### config.mk
export PLATFORM = asap7
export DESIGN_NAME = regfile_write_arb
export DESIGN_NICKNAME = d
export VERILOG_FILES = /design/src/rtl/rf_pkg.sv /design/src/rtl/rr_arb2.sv /design/src/rtl/regfile_write_arb.sv
export SDC_FILE = /design/constraint.sdc
export NUM_CORES = 1
export LEC_CHECK = 0
export BUFFER_PORTS_ARGS = -buffer_cell BUFx2_ASAP7_75t_R
export CORE_AREA = 1 1 7.2 13.5
export CORNER = WC
export DETAILED_ROUTE_END_ITERATION = 10
export DIE_AREA = 0 0 8.2 14.5
export GPL_ROUTABILITY_DRIVEN = 0
export PLACE_DENSITY = 0.73
export SLEW_MARGIN = 20
export SYNTH_ARGS = -nofsm -noshare
export SYNTH_HDL_FRONTEND = slang
export SYNTH_HIERARCHICAL = 1
export SYNTH_MINIMUM_KEEP_SIZE = 0
export SYNTH_SLANG_ARGS = --single-unit
### constraint.sdc
# times in ps, capacitances in fF
create_clock -name clk -period 349 [get_ports clk]
set_input_delay 17.45 -clock clk [delete_from_list [all_inputs] [get_ports clk]]
set_output_delay 17.45 -clock clk [all_outputs]
set_load 1 [all_outputs]
### src/rtl/rf_pkg.sv
// Shared widths and arbiter state encoding for the register-file write arbiter.
package rf_pkg;

    localparam int unsigned RF_DATA_WIDTH = 32;
    localparam int unsigned RF_ADDR_WIDTH = 5;

    // Which requester wins when both are valid in the same cycle.
    typedef enum logic {
        PRI0 = 1'b0,
        PRI1 = 1'b1
    } pri_state_e;

endpackage : rf_pkg

### src/rtl/rr_arb2.sv
// Two-requester arbiter: a lone requester always wins, contention goes to the
// favoured side, and each grant hands priority to the other requester.
module rr_arb2
    import rf_pkg::*;
(
    input  logic clk,
    input  logic rst,
    input  logic valid0,
    input  logic valid1,
    input  logic stall,
    output logic grant0,
    output logic grant1
);

    pri_state_e state_q;
    pri_state_e state_d;

    // Priority state register.
    always_ff @(posedge clk or posedge rst) begin
        if (rst) begin
            state_q <= PRI0;
        end else begin
            state_q <= state_d;
        end
    end

    // Grant selection and priority hand-off; nothing is granted during stall or reset.
    always_comb begin
        grant0  = 1'b0;
        grant1  = 1'b0;
        state_d = state_q;
        if (!stall && !rst) begin
            case (state_q)
                PRI0: begin
                    if (valid0) begin
                        grant0 = 1'b1;
                    end else if (valid1) begin
                        grant1 = 1'b1;
                    end
                end
                PRI1: begin
                    if (valid1) begin
                        grant1 = 1'b1;
                    end else if (valid0) begin
                        grant0 = 1'b1;
                    end
                end
                default: begin
                    grant0 = 1'b0;
                    grant1 = 1'b0;
                end
            endcase
        end
        if (grant0) begin
            state_d = PRI1;
        end else if (grant1) begin
            state_d = PRI0;
        end
    end

endmodule : rr_arb2

### src/rtl/regfile_write_arb.sv
// Register-file write-port arbiter between ALU (req0) and load (req1) writeback.
// Optional feature macro: RF_BYPASS_EN adds a combinational read bypass off the
// registered write port.
module regfile_write_arb
    import rf_pkg::*;
#(
    parameter int unsigned DATA_WIDTH = RF_DATA_WIDTH,
    parameter int unsigned ADDR_WIDTH = RF_ADDR_WIDTH
) (
    input  logic                  clk,
    input  logic                  rst,
    input  logic                  stall,
    input  logic                  req0_valid,
    input  logic [ADDR_WIDTH-1:0] req0_addr,
    input  logic [DATA_WIDTH-1:0] req0_data,
    output logic                  req0_ready,
    input  logic                  req1_valid,
    input  logic [ADDR_WIDTH-1:0] req1_addr,
    input  logic [DATA_WIDTH-1:0] req1_data,
    output logic                  req1_ready,
    output logic                  rf_we,
    output logic [ADDR_WIDTH-1:0] rf_rd,
    output logic [DATA_WIDTH-1:0] rf_dataIn,
    input  logic [ADDR_WIDTH-1:0] rs,
    input  logic [ADDR_WIDTH-1:0] rt
`ifdef RF_BYPASS_EN
    ,
    output logic                  byp_a_hit,
    output logic                  byp_b_hit,
    output logic [DATA_WIDTH-1:0] byp_data
`endif
);

    logic                  grant0;
    logic                  grant1;
    logic                  rf_we_q;
    logic                  rf_we_d;
    logic [ADDR_WIDTH-1:0] rf_rd_q;
    logic [ADDR_WIDTH-1:0] rf_rd_d;
    logic [DATA_WIDTH-1:0] rf_data_q;
    logic [DATA_WIDTH-1:0] rf_data_d;

    rr_arb2 u_arb (
        .clk    (clk),
        .rst    (rst),
        .valid0 (req0_valid),
        .valid1 (req1_valid),
        .stall  (stall),
        .grant0 (grant0),
        .grant1 (grant1)
    );

    assign req0_ready = grant0;
    assign req1_ready = grant1;

    // Capture the granted request; writes to r0 are accepted but never strobed.
    always_comb begin
        rf_we_d   = 1'b0;
        rf_rd_d   = rf_rd_q;
        rf_data_d = rf_data_q;
        if (grant0) begin
            if (req0_addr != '0) begin
                rf_we_d   = 1'b1;
                rf_rd_d   = req0_addr;
                rf_data_d = req0_data;
            end
        end else if (grant1) begin
            if (req1_addr != '0) begin
                rf_we_d   = 1'b1;
                rf_rd_d   = req1_addr;
                rf_data_d = req1_data;
            end
        end
    end

    // Register-file write port drive, one cycle after acceptance.
    always_ff @(posedge clk or posedge rst) begin
        if (rst) begin
            rf_we_q   <= 1'b0;
            rf_rd_q   <= '0;
            rf_data_q <= '0;
        end else begin
            rf_we_q   <= rf_we_d;
            rf_rd_q   <= rf_rd_d;
            rf_data_q <= rf_data_d;
        end
    end

    assign rf_we     = rf_we_q;
    assign rf_rd     = rf_rd_q;
    assign rf_dataIn = rf_data_q;

`ifdef RF_BYPASS_EN
    // Forward the in-flight write to readers of the same non-zero register.
    always_comb begin
        byp_a_hit = rf_we_q && (rf_rd_q == rs) && (rs != '0);
        byp_b_hit = rf_we_q && (rf_rd_q == rt) && (rt != '0);
        byp_data  = rf_data_q;
    end
`else
    logic unused_read_addrs;
    assign unused_read_addrs = ^{rs, rt};
`endif

endmodule : regfile_write_arb

Yosys cells after proc, flatten, opt, wreduce, memory -nomap -nowiden

Index checks and enable logic that the tools add are counted.

Memory bits (read-only): 0
Word-level logic and storage cells: 36
Output and inout port bits: 40
Register bits after elaboration: 39
Input port bits: 89
Latch bits: 0
Memory bits (writable): 0
Memories: 0

Add/sub/neg operators: 0
Magnitude comparators: 0
Reductions and logical operators: 8
Bitwise operators: 1
Mux-type cells: 22
Equal/unequal tests: 1
$mul: 0
Divide/modulo/power cells: 0
Shifts and indexed selects: 0

Operators by type and width:

| cell               | number |
|---|---|
| $mux 32            | 4 |
| $mux 5             | 4 |
| $mux 1             | 12 |
| $reduce_bool 5->1  | 2 |
| $pmux 1 s2         | 2 |
| $reduce_bool 2->1  | 2 |
| $reduce_and 3->1   | 1 |
| $logic_not 1->1    | 2 |
| $ne 2x1->1 const B | 1 |
| $logic_and 1x1->1  | 1 |
| $not 1->1          | 1 |

Longest topological paths before layout

Gate-level depths: netlist of run 1.

Word-level depth: 6
Depth in mapped cells: 9
Gate-level depth less buffers: 6

By module

Netlist of run 1, hierarchy kept.

By module, submodules not included:

| module            | times used | cells each | seq. area each (sq um) | area each (sq um) |
|---|---|---|---|---|
| regfile_write_arb | 1          | 171        | 14.405                 | 29.437 |
| rr_arb2           | 1          | 12         | 0.379                  | 1.356 |

Worst setup path before layout of run 1

Ideal clock, no wire load.

Kind: flip-flop to flip-flop
Start point: register u_arb.state_q
End point: register rf_data_q[23] (netlist: rf_dataIn[23])
Arrival time: 350.0 ps
Setup time: 37.1 ps
Path slack: -38.2 ps
Required time: 311.9 ps
Path buffers: 3
Stages on the path, launching flop included: 9
Clock period less this slack: 387.2 ps
Path through: DFFASRHQNx1 -> OA211x2 -> BUFx6f -> INVx1 -> NAND3x2 -> AND2x4 -> BUFx12f -> BUFx12f -> AOI21x1

Longest elaborated chain between the ends: 5
Elaborated cells on any way between the ends: 10
Those cells by class: eq/ne: 1; mux: 5; bitwise: 1; reduce/logical: 3

RTL lines:

| what                                                      | RTL line                | RTL |
|---|---|---|
| from (decl)                                               | rr_arb2.sv:15           | `pri_state_e state_q;` |
| from (signal assigned)                                    | rr_arb2.sv:23           | `state_q <= state_d;` |
| $not 1->1                                                 | rr_arb2.sv:33           | `case (state_q)` |
| $pmux 1 s2 *                                              | rr_arb2.sv:33           |  |
| $mux 1 *                                                  | rr_arb2.sv:32           | `if (!stall && !rst) begin` |
| named net req0_ready                                      | regfile_write_arb.sv:16 | `output logic req0_ready,` |
| $ne 2x1->1 (no line) or $reduce_bool 2->1 (tied branches) | -                       |  |
| $reduce_and 3->1 (no line)                                | -                       |  |
| to (signal assigned)                                      | regfile_write_arb.sv:85 | `rf_data_q <= rf_data_d;` |
| to (decl)                                                 | regfile_write_arb.sv:40 | `logic [DATA_WIDTH-1:0] rf_data_q;` |

The timed path passes the listed nets; every way through them passes the cells marked *.
A chain may end at the register's enable or synchronous reset.

Final worst setup path of run 1

Start point: register u_arb.state_q
End point: register rf_data_q[6] (netlist: rf_dataIn[6])

Longest elaborated chain between the ends: 5
Elaborated cells on any way between the ends: 10
Those cells by class: eq/ne: 1; mux: 5; bitwise: 1; reduce/logical: 3

RTL lines:

| what                                                      | RTL line |
|---|---|
| $not 1->1                                                 | rr_arb2.sv:33 |
| $pmux 1 s2                                                | rr_arb2.sv:33 |
| $mux 1                                                    | rr_arb2.sv:32 |
| $ne 2x1->1 (no line) or $reduce_bool 2->1 (tied branches) | - |
| $reduce_and 3->1 (no line)                                | - |

Parallel ways exist; a longest one is shown, timed or not.

==> results.json, run 1 <==
{
  "drt_iter0_markers": 24,
  "die_y_um": 14.5,
  "post-place-ws_ps": -10.1,
  "crit_path_end_kind": "flip-flop",
  "final_area_sq_um": 54.7,
  "io_pins": 129,
  "track_usage_pct": 8.78,
  "synth_compound_area_share_pct": 32.9,
  "grt_setup_unrepaired": "yes",
  "viasPerCell": 5.31,
  "num_antenna_cells": 0,
  "synthCells": 183,
  "whs_ps": 5.76,
  "nNetsFinal": 586,
  "required_ps": 399,
  "worstMarginPinSlew_ps": 89.9,
  "wl_per_cell_um": 1.57,
  "hpwl_um": 536,
  "p_leak_nw": 569,
  "setup_tns_ps": 0,
  "worstSetupPathType": "flip-flop to flip-flop",
  "power_w": 0.000319,
  "numCtsBuffers": 5,
  "yosys_warnings": 33,
  "power_density_mw_per_mm2": 5840,
  "crit_family": "compound AO/OA/AOI/OAI gates",
  "dieWidth_um": 8.20,
  "synth_comb_area_leader": "compound AO/OA/AOI/OAI gates",
  "setup_slack_ps": 1.57,
  "worstPathCellList": "OA211x2 -> INVx4 -> NAND3x2 -> BUFx6f -> OAI22x1 -> AOI21x1",
  "vdd_drop_max_uv": 1800,
  "drive_gt1_share_pct": 60.2,
  "num_rows": 46,
  "setup_viol": 0,
  "port_buffers": 118,
  "synthesis.area_sq_um": 30.8,
  "grt.overflow.total": 0,
  "slew_headroom_pct": 71.9,
  "clock_skew_ps": 5.35,
  "crit_arrival_ps": 397,
  "synthSimpleGateAreaFrac_pct": 3.22,
  "syn_avg_cell_area_sq_um": 0.168,
  "drc": 0,
  "synth_seq_area_share_pct": 48.0,
  "clock_latency_ps": 80,
  "path_clk_slew_ps": 35,
  "critPathMaxFanout": 10,
  "critPathLaunchType": "flip-flop",
  "clock.fmax_ghz": 2.88,
  "cts_sinks": 39,
  "crit_slowest_cell": "DFFASRHQNx1",
  "ys_ff_latch": 39,
  "die-area_sq_um": 119,
  "fin_crit_ps": 347,
  "core_area_sq_um": 76.5,
  "grt_pass1_wl_mm": 1.33,
  "syn_to_final_growth_pct": 77.7,
  "htreeDepth": 2,
  "ant_nets": 0,
  "cts-root-buf": "BUFx4",
  "num_vias": 3134,
  "drt-total-wl_um": 925,
  "hp-class": "input pin to flip-flop",
  "cp_slowest_stage_delay_ps": 93,
  "cts_tree": "done",
  "initial_core_util_pct": 40.3,
  "timing.final.max_slew_violations": 0,
  "hold_viol": 0,
  "status": "completed",
  "max_cap_viol_count": 0,
  "grt_max_degree": 39,
  "clk_path_buf_depth": 2,
  "grt_pass1_vias": 2935,
  "critPathBufInv": 2,
  "synth_xor_area_share_pct": 0,
  "fin_crit_sh_pct": 99.6,
  "first_pass_iters": 3,
  "dpl_cell_area_sq_um": 41.6,
  "synth_fa_ha_area_share_pct": 0,
  "yosys.cell_types.count": 18
}
## flip-flops by register name, summed over array words and instances, names as in the netlist
name / flops
rf_rd: 5
rf_we: 1
u_arb/state_q: 1
rf_dataIn: 32
## metrics by stage
step	std cells	util, %
global placement	423	54.3
floorplan	220	-
finish	590	71.6
global route	590	71.6
detailed placement	423	54.3
CTS	534	65.7
## final cells by class
class | count | area [sq um]
Clock inverter | 3 | 0.233
Sequential cell | 39 | 14.8
Clock buffer | 5 | 0.510
Multi-Input combinational cell | 86 | 11.4
Tap cell | 92 | 2.68
Tie cell | 39 | 1.71
Inverter | 44 | 2.00
Timing Repair Buffer | 282 | 21.4
Fill cell | 339 | 21.7
## what timing repair did
action	4_1_cts	5_1_grt
hold endpoints to repair	39	38
gates cloned	2	0
resized for setup	11	4
setup buffers	0	2
setup endpoints to repair	37	34
hold buffers	101	52
## logic make-up after synthesis
| logic type | count (synthesis) |
|---|---|
| flip-flops | 39 |
| AND/OR/NAND/NOR | 7 |
| buffers and inverters | 57 |
| AO/OA/AOI/OAI | 78 |
| other | 2 |
## per-layer routing
| metal | track usage [%] | share of wire, % | up-vias | routed length, um |
|---|---|---|---|---|
| M7 | 0 | 0 | - | 0 |
| M6 | 0 | 0 | 0 | 0 |
| M5 | 3.83 | 5.4 | 0 | 50 |
| M4 | 4.03 | 13 | 53 | 124 |
| M3 | 18.4 | 51 | 270 | 476 |
| M2 | 16.7 | 30 | 1610 | 274 |
| M1 | - | - | 1201 | - |
## worst register-to-register path, stage by stage, from the launching register on
cell	delay, ps
DFFASRHQNx1	93
OA211x2	62
INVx4	18
NAND3x2	41
BUFx6f	54
OAI22x1	28
AOI21x1	21
## final timing paths
check                              start            end  slack, ps  cells past startpoint
max in group asynchronous            rst   rf_dataIn[1]        206                      6
setup reg to reg           u_arb/state_q   rf_dataIn[6]          2                      6
hold reg to reg            rf_dataIn[23]  rf_dataIn[23]         83                      1
setup / recovery           u_arb/state_q   rf_dataIn[6]          2                      6
min in group asynchronous            rst       rf_rd[1]          9                      4
hold / removal              req0_addr[2]       rf_rd[2]          6                      4
## Yosys cell counts
| cell type | count | area, sq um |
|---|---|---|
| INVx1 | 43 | 1.88 |
| DFFASRHQNx1 | 39 | 14.8 |
| AOI21x1 | 38 | 4.43 |
| OAI22x1 | 37 | 5.39 |
| BUFx12f | 7 | 1.84 |
| BUFx10 | 3 | 0.612 |
| BUFx6f | 2 | 0.292 |
| NAND2x1 | 2 | 0.175 |
| OR5x1 | 2 | 0.233 |
| TIEHIx1 | 2 | 0.0875 |
| AND2x4 | 1 | 0.146 |
| AO21x1 | 1 | 0.0875 |
| BUFx4f | 1 | 0.117 |
| INVx2 | 1 | 0.0583 |
| NAND3x2 | 1 | 0.292 |
| NOR2x2 | 1 | 0.146 |
| OA211x2 | 1 | 0.117 |
| OA21x2 | 1 | 0.102 |
## report_power, final
part           internal (W)  switching [W]  total [W]
combinational     0.0000652      0.0000534   0.000119
sequential         0.000126      0.0000169   0.000143
clock             0.0000233      0.0000344  0.0000578
## cell usage in the layout, fill, tap and decap left out, types with 5 or more instances in the layout
cell type / instances
BUFx2: 274
BUFx4: 5
OAI22x1: 37
DFFASRHQNx1: 39
BUFx6f: 5
INVx1: 41
AOI21x1: 38
TIEHIx1: 39
Note: power is estimated with default switching activity, not from simulation.
==> run 2, diff against run 1 <==
Settings changed: ABC_CLOCK_PERIOD_IN_PS set to 349, CORE_AREA 1 1 7.2 13.5 to 1 1 7 13, DIE_AREA 0 0 8.2 14.5 to 0 0 8 14, SYNTH_HIERARCHICAL 1 to unset, SYNTH_MINIMUM_KEEP_SIZE 0 to unset.
==> run 2 against run 1 <==
Against the previous run:
- the run now ends with setup timing unresolved
- cell area is 16% lower
- clock power increased by 13%
- synthesized cell count is 2.7% lower
- critical path depth down 1
- area after synthesis shrank 10%
- maximum frequency down 0.57%
==> results.json, run 2 <==
{
  "status": "finished with violations",
  "violations": "setup timing",
  "yosys.cell_types.count": 20,
  "nNetsFinal": 499,
  "drc": 0,
  "cts_sinks": 39,
  "largest_reg_flops": 32,
  "io_pins": 129,
  "fin_crit_ps": 349,
  "path_clk_slew_ps": 34,
  "first_pass_iters": 4,
  "p_leak_nw": 456,
  "die-area_sq_um": 112,
  "timing.final.max_slew_violations": 0,
  "power.switching_w": 0.0000910,
  "hold_depth": 3,
  "placedCellCount": 415,
  "r2r_end": "rf_dataIn[30]",
  "setup_viol": 1,
  "synthCells": 178,
  "ys_ff_latch": 39,
  "layoutNonFillerInstCount": 499,
  "reg2reg_slack_ps": -0.4,
  "clock_skew_ps": 4.93,
  "async_flop_share_pct": 100,
  "clock.fmax_ghz": 2.86,
  "num_rows": 44,
  "cp_slowest_stage_delay_ps": 105,
  "ys.flop_type": "DFFASRHQNx1",
  "pwr-share-comb_pct": 38.3,
  "critPathMaxFanout": 13,
  "num_vias": 2807,
  "syn_avg_cell_area_sq_um": 0.156,
  "drt-total-wl_um": 775,
  "required_ps": 400,
  "internal-power_w": 0.000227,
  "viasPerCell": 5.63,
  "vdd_drop_max_uv": 1810,
  "fin_crit_sh_pct": 100,
  "crit_arrival_ps": 400,
  "critPathLaunchType": "flip-flop",
  "grt.overflow.total": 0,
  "critPathBufInv": 1,
  "yosys.cell_count.top_type": "INVx1",
  "hpwl_um": 542,
  "cts_tree": "done",
  "numCtsBuffers": 5,
  "worstPathCellList": "AOI211x1 -> AND3x2 -> BUFx3 -> AO32x1 -> AO21x2",
  "drt_iter0_markers": 49,
  "switching_share_pct": 28.6,
  "wl_per_cell_um": 1.55,
  "crit_path_end_kind": "flip-flop",
  "regArea_sq_um": 14.8,
  "synthesis.area_sq_um": 27.7,
  "num_antenna_cells": 0,
  "setup_tns_ps": -0.436,
  "synth_seq_area_share_pct": 53.3,
  "ant_nets": 0,
  "drive_gt1_share_pct": 59.6,
  "synth_area_leaders": "DFFASRHQNx1 53%, AO32x1 14%, AO21x2 9.9%",
  "min_to": "rf_rd[1]",
  "yosys_warnings": 1,
  "port_buffers": 118,
  "syn_to_final_growth_pct": 65.8,
  "worstMarginPinSlew_ps": 171,
  "setup_slack_ps": -0.436,
  "final_cell_mix": "197 x BUFx2, 41 x INVx1, 39 x DFFASRHQNx1, 39 x TIEHIx1, 34 x AO32x1",
  "n_fill_cell": 351,
  "grt_setup_unrepaired": "yes",
  "grt_pass1_wl_mm": 1.27,
  "track_usage_pct": 8.79,
  "initial_core_util_pct": 39.3,
  "seqPwrFrac_pct": 41.2,
  "grt_max_degree": 40,
  "htreeDepth": 2,
  "clk_path_buf_depth": 2,
  "final_common_cell": "BUFx2",
  "r2r_cells": 5,
  "multi_input_area_sq_um": 8.89,
  "yosys.area.top_type": "DFFASRHQNx1",
  "power.share.clock_pct": 20.5,
  "die_y_um": 14,
  "hp-class": "input pin to flip-flop",
  "slew_headroom_pct": 46.6,
  "clock_latency_ps": 79,
  "core_area_sq_um": 70.6,
  "worstSetupPathType": "flip-flop to flip-flop",
  "hold_viol": 0,
  "grt_pass1_vias": 2883,
  "crit_slowest_cell": "DFFASRHQNx1",
  "dieWidth_um": 8,
  "crit_family": "compound AO/OA/AOI/OAI gates",
  "rr_startpoint": "u_arb.state_q",
  "max_cap_viol_count": 0,
  "hp-start": "req0_addr[1]",
  "synth_common_cells": "42 x INVx1, 39 x DFFASRHQNx1, 34 x AO32x1",
  "power_density_mw_per_mm2": 6930,
  "yosys.area.top_type_share_pct": 53.3,
  "cts-root-buf": "BUFx4"
}
[run 2: layout make-up]
class                   count  area share (%)
tie cells                  39            3.71
well taps                  88            5.59
flip-flops and latches     39            32.2
multi-input cells          80            19.4
clock buffers               8            1.87
inverters                  42            4.06
repair buffers            203            33.2
[run 2: tightest hold or removal path, delay by kind of cell]
| kind | cells | cell delay [ps] |
|---|---|---|
| AOI/OAI and AO/OA | 2 | 67 |
| buffers and inverters | 1 | 25 |
[run 2: routing by layer]
| layer | wire [um] | vias to the layer above | share of wire (%) | GRT usage, % |
|---|---|---|---|---|
| M1 | - | 1060 | - | - |
| M2 | 257 | 1464 | 33 | 17.5 |
| M3 | 359 | 237 | 46 | 17.1 |
| M4 | 117 | 46 | 15 | 4.95 |
| M5 | 41 | 0 | 5.3 | 3.80 |
| M6 | 0 | 0 | 0 | 0 |
| M7 | 0 | - | 0 | 0 |
[run 2: how the worst max path moves through the flow]
stage                        startpoint             to  slack [ps]  depth (start not counted)
after CTS                 u_arb.state_q     req0_ready          -1                          3
after floorplan           u_arb.state_q  rf_dataIn[14]          14                          6
final                     u_arb.state_q  rf_dataIn[30]        -0.4                          5
after detailed placement  u_arb.state_q   rf_dataIn[6]          -1                          5
after global placement    u_arb.state_q   rf_dataIn[5]           5                          5
after global routing      u_arb.state_q  rf_dataIn[30]          -9                          5
[run 2: cell families (layout without fill, tap and decap cells)]
group / after synthesis / in the layout / synth area share, %
and+or+nand+nor: 5 / 5 / 1.84
buffers and inverters: 58 / 253 / 14.4
DFF: 39 / 39 / 53.3
AOI/OAI and AO/OA: 75 / 75 / 30.2
other: 1 / 39 / 0.158
[run 2: timing repair]
action / 4_1_cts / 5_1_grt
pin swaps: 3 / 4
resized for setup: 5 / 1
hold buffers: 74 / 3
setup endpoints to repair: 13 / 38
setup buffers: 0 / 1
endpoints found under the hold margin: 38 / 41
[run 2: through the flow]
stage	hold slack [ps]	instance area [sq um]	worst slack, ps	total power, W	utilization (%)
floorplan	40.4	29.4	14.4	0.000197	-
global placement	68.6	39.3	5.29	0.000240	55.7
detailed placement	69.1	39.3	-1.36	0.000242	55.7
CTS	1.55	45.8	-1.47	0.000320	64.8
global route	0.0301	45.9	-8.53	0.000331	65.1
finish	3.34	45.9	-0.436	0.000318	65.1
[run 2: power by group through the flow]
stage	clock (W)	combinational (W)	sequential, W
floorplan	0	0.0000645	0.000132
detailed placement	0	0.000108	0.000134
finish	0.0000651	0.000122	0.000131
CTS	0.0000669	0.000122	0.000131
global route	0.0000699	0.000129	0.000132
global placement	0	0.000107	0.000133
==> run 3, diff against run 2 <==
Settings changed: ABC_CLOCK_PERIOD_IN_PS 349 to 330, CORE_AREA 1 1 7 13 to 1 1 6.7 12.4, DIE_AREA 0 0 8 14 to 0 0 7.7 13.4, PLACE_DENSITY 0.73 to 0.76, REMOVE_ABC_BUFFERS set to 1.
Clock period 349 ps to 330 ps, I/O delays scaled along.
==> run 3 against run 2 <==
Against the previous run:
- the flow still finishes with violations (setup timing)
- hold slack gained 0.63 ps
- core utilization grew 9.1 points
- sequential cell count stayed put
- largest cell class unchanged
- sequential power is 5% higher
- critical endpoint is now rf_dataIn[21]
- worst setup slack lost 5.7 ps
==> results.json, run 3 (synthesized netlist as in run 2, its figures left out) <==
{
  "status": "finished with violations",
  "violations": "setup timing",
  "use_m2_pct": 16.6,
  "crit_cells": 5,
  "syn_to_final_growth_pct": 68.0,
  "hp-class": "input pin to flip-flop",
  "viasPerCell": 5.71,
  "grt.overflow.total": 0,
  "num_rows": 41,
  "grt_pass1_vias": 3004,
  "globalRoutem4Util_pct": 3.48,
  "r2r_end": "rf_dataIn[21]",
  "clock_latency_ps": 79,
  "path_clk_slew_ps": 32,
  "critPathLaunchType": "flip-flop",
  "power_w": 0.000339,
  "final_core_util_pct": 74.2,
  "required_ps": 385,
  "final_cell_mix": "200 x BUFx2, 41 x INVx1, 39 x DFFASRHQNx1, 39 x TIEHIx1, 34 x AO32x1",
  "htreeDepth": 2,
  "grt_pass1_wl_mm": 1.32,
  "final_common_cell": "BUFx2",
  "num_antenna_cells": 0,
  "crit_family": "compound AO/OA/AOI/OAI gates",
  "post-place-ws_ps": -8.17,
  "max_cap_viol_count": 0,
  "cts_sinks": 39,
  "drt_iter0_markers": 66,
  "die-area_sq_um": 103,
  "timing.final.max_slew_violations": 0,
  "p_leak_nw": 473,
  "wl_m3_um": 450,
  "fin_crit_ps": 336,
  "cts-root-buf": "BUFx4",
  "crit_arrival_ps": 391,
  "worstPathCellList": "AOI211x1 -> AND3x2 -> BUFx6f -> AO32x1 -> AO21x2",
  "grtUsagem3_pct": 22.2,
  "worstSetupPathType": "flip-flop to flip-flop",
  "grt_max_degree": 27,
  "num_vias": 2853,
  "drt-total-wl_um": 854,
  "wl_per_cell_um": 1.71,
  "wl_m2_um": 242,
  "die_y_um": 13.4,
  "clock.fmax_ghz": 2.98,
  "largest_reg_flops": 32,
  "initial_core_util_pct": 44.2,
  "io_pins": 129,
  "crit_end": "rf_dataIn[21]",
  "crit_slowest_cell": "DFFASRHQNx1",
  "vdd_drop_max_uv": 5550,
  "whs_ps": 3.97,
  "drive_gt1_share_pct": 60.3,
  "port_buffers": 118,
  "reg2reg_slack_ps": -6,
  "core_area_sq_um": 62.8,
  "setup_slack_ps": -6.13,
  "route.m4.wl_um": 71,
  "r2r_cells": 5,
  "setup_viol": 35,
  "top_usage_layer": "M3",
  "track_usage_pct": 10.1,
  "drc": 0,
  "clock_skew_ps": 3.85,
  "numCtsBuffers": 5,
  "nNetsFinal": 506,
  "hpwl_um": 574,
  "cp-startpoint": "u_arb.state_q",
  "power_density_mw_per_mm2": 7280,
  "rr_startpoint": "u_arb.state_q",
  "critPathMaxFanout": 20,
  "crit_path_end_kind": "flip-flop",
  "ant_nets": 0,
  "clk_path_buf_depth": 2,
  "grt_setup_unrepaired": "yes",
  "dieWidth_um": 7.70,
  "cp_slowest_stage_delay_ps": 104,
  "critPathBufInv": 1,
  "first_pass_iters": 4,
  "worstMarginPinSlew_ps": 90.5,
  "fin_crit_sh_pct": 102,
  "cts_tree": "done",
  "slew_headroom_pct": 71.7,
  "hold_viol": 0
}
==> run 3: layout make-up <==
cell class | instances | area (sq um)
well taps | 82 | 2.39
tie cells | 39 | 1.71
fillers | 319 | 16.2
flip-flops and latches | 39 | 14.8
multi-input cells | 80 | 8.89
repair buffers | 210 | 16.1
clock buffers | 8 | 0.860
inverters | 42 | 1.85
==> run 3: metrics by stage <==
| stage | instance area (sq um) | setup TNS, ps | std cells |
|---|---|---|---|
| after floorplan | 27.2 | -5511 | 200 |
| after global placement | 39.3 | -4.99 | 410 |
| after detailed placement | 39.7 | -83.1 | 412 |
| after CTS | 46.5 | -104 | 500 |
| after global routing | 46.6 | -639 | 500 |
| final | 46.6 | -143 | 500 |
==> run 3: how the worst min path moves through the flow <==
stage / start / end / slack (ps) / cells after the start
finish: req1_valid / u_arb.state_q / 4 / 4
global route: rst / rf_dataIn[28] / 0.3 / 4
CTS: req1_valid / u_arb.state_q / 2 / 4
detailed placement: rst / rf_dataIn[25] / 42 / 2
global placement: req1_valid / u_arb.state_q / 67 / 3
floorplan: req0_addr[0] / rf_rd[0] / 39 / 1
==> run 3: report_power, final <==
group	internal, W	switching, W	total (W)
Combinational	0.0000748	0.0000562	0.000131
Sequential	0.000130	0.00000803	0.000138
Clock	0.0000359	0.0000334	0.0000693
==> run 3: repair_timing <==
| item | in CTS | in global routing |
|---|---|---|
| resized for setup | 5 | 1 |
| pin swaps | 26 | 3 |
| setup endpoints to repair | 36 | 40 |
| hold buffers | 77 | 0 |
| setup buffers | 2 | 0 |
| endpoints found under the hold margin | 45 | 0 |
| cloned | 1 | 0 |
==> run 3: worst register-to-register path, stage by stage (launching register included) <==
cell,delay [ps]
DFFASRHQNx1,104
AOI211x1,35
AND3x2,60
BUFx6f,42
AO32x1,45
AO21x2,26
==> run 3: routing by layer <==
layer  share of wire [%]  up-vias
M1                     -     1074
M2                    28     1496
M3                    53      199
M4                   8.3       84
M5                    11        0
M6                     0        0
M7                     0        -
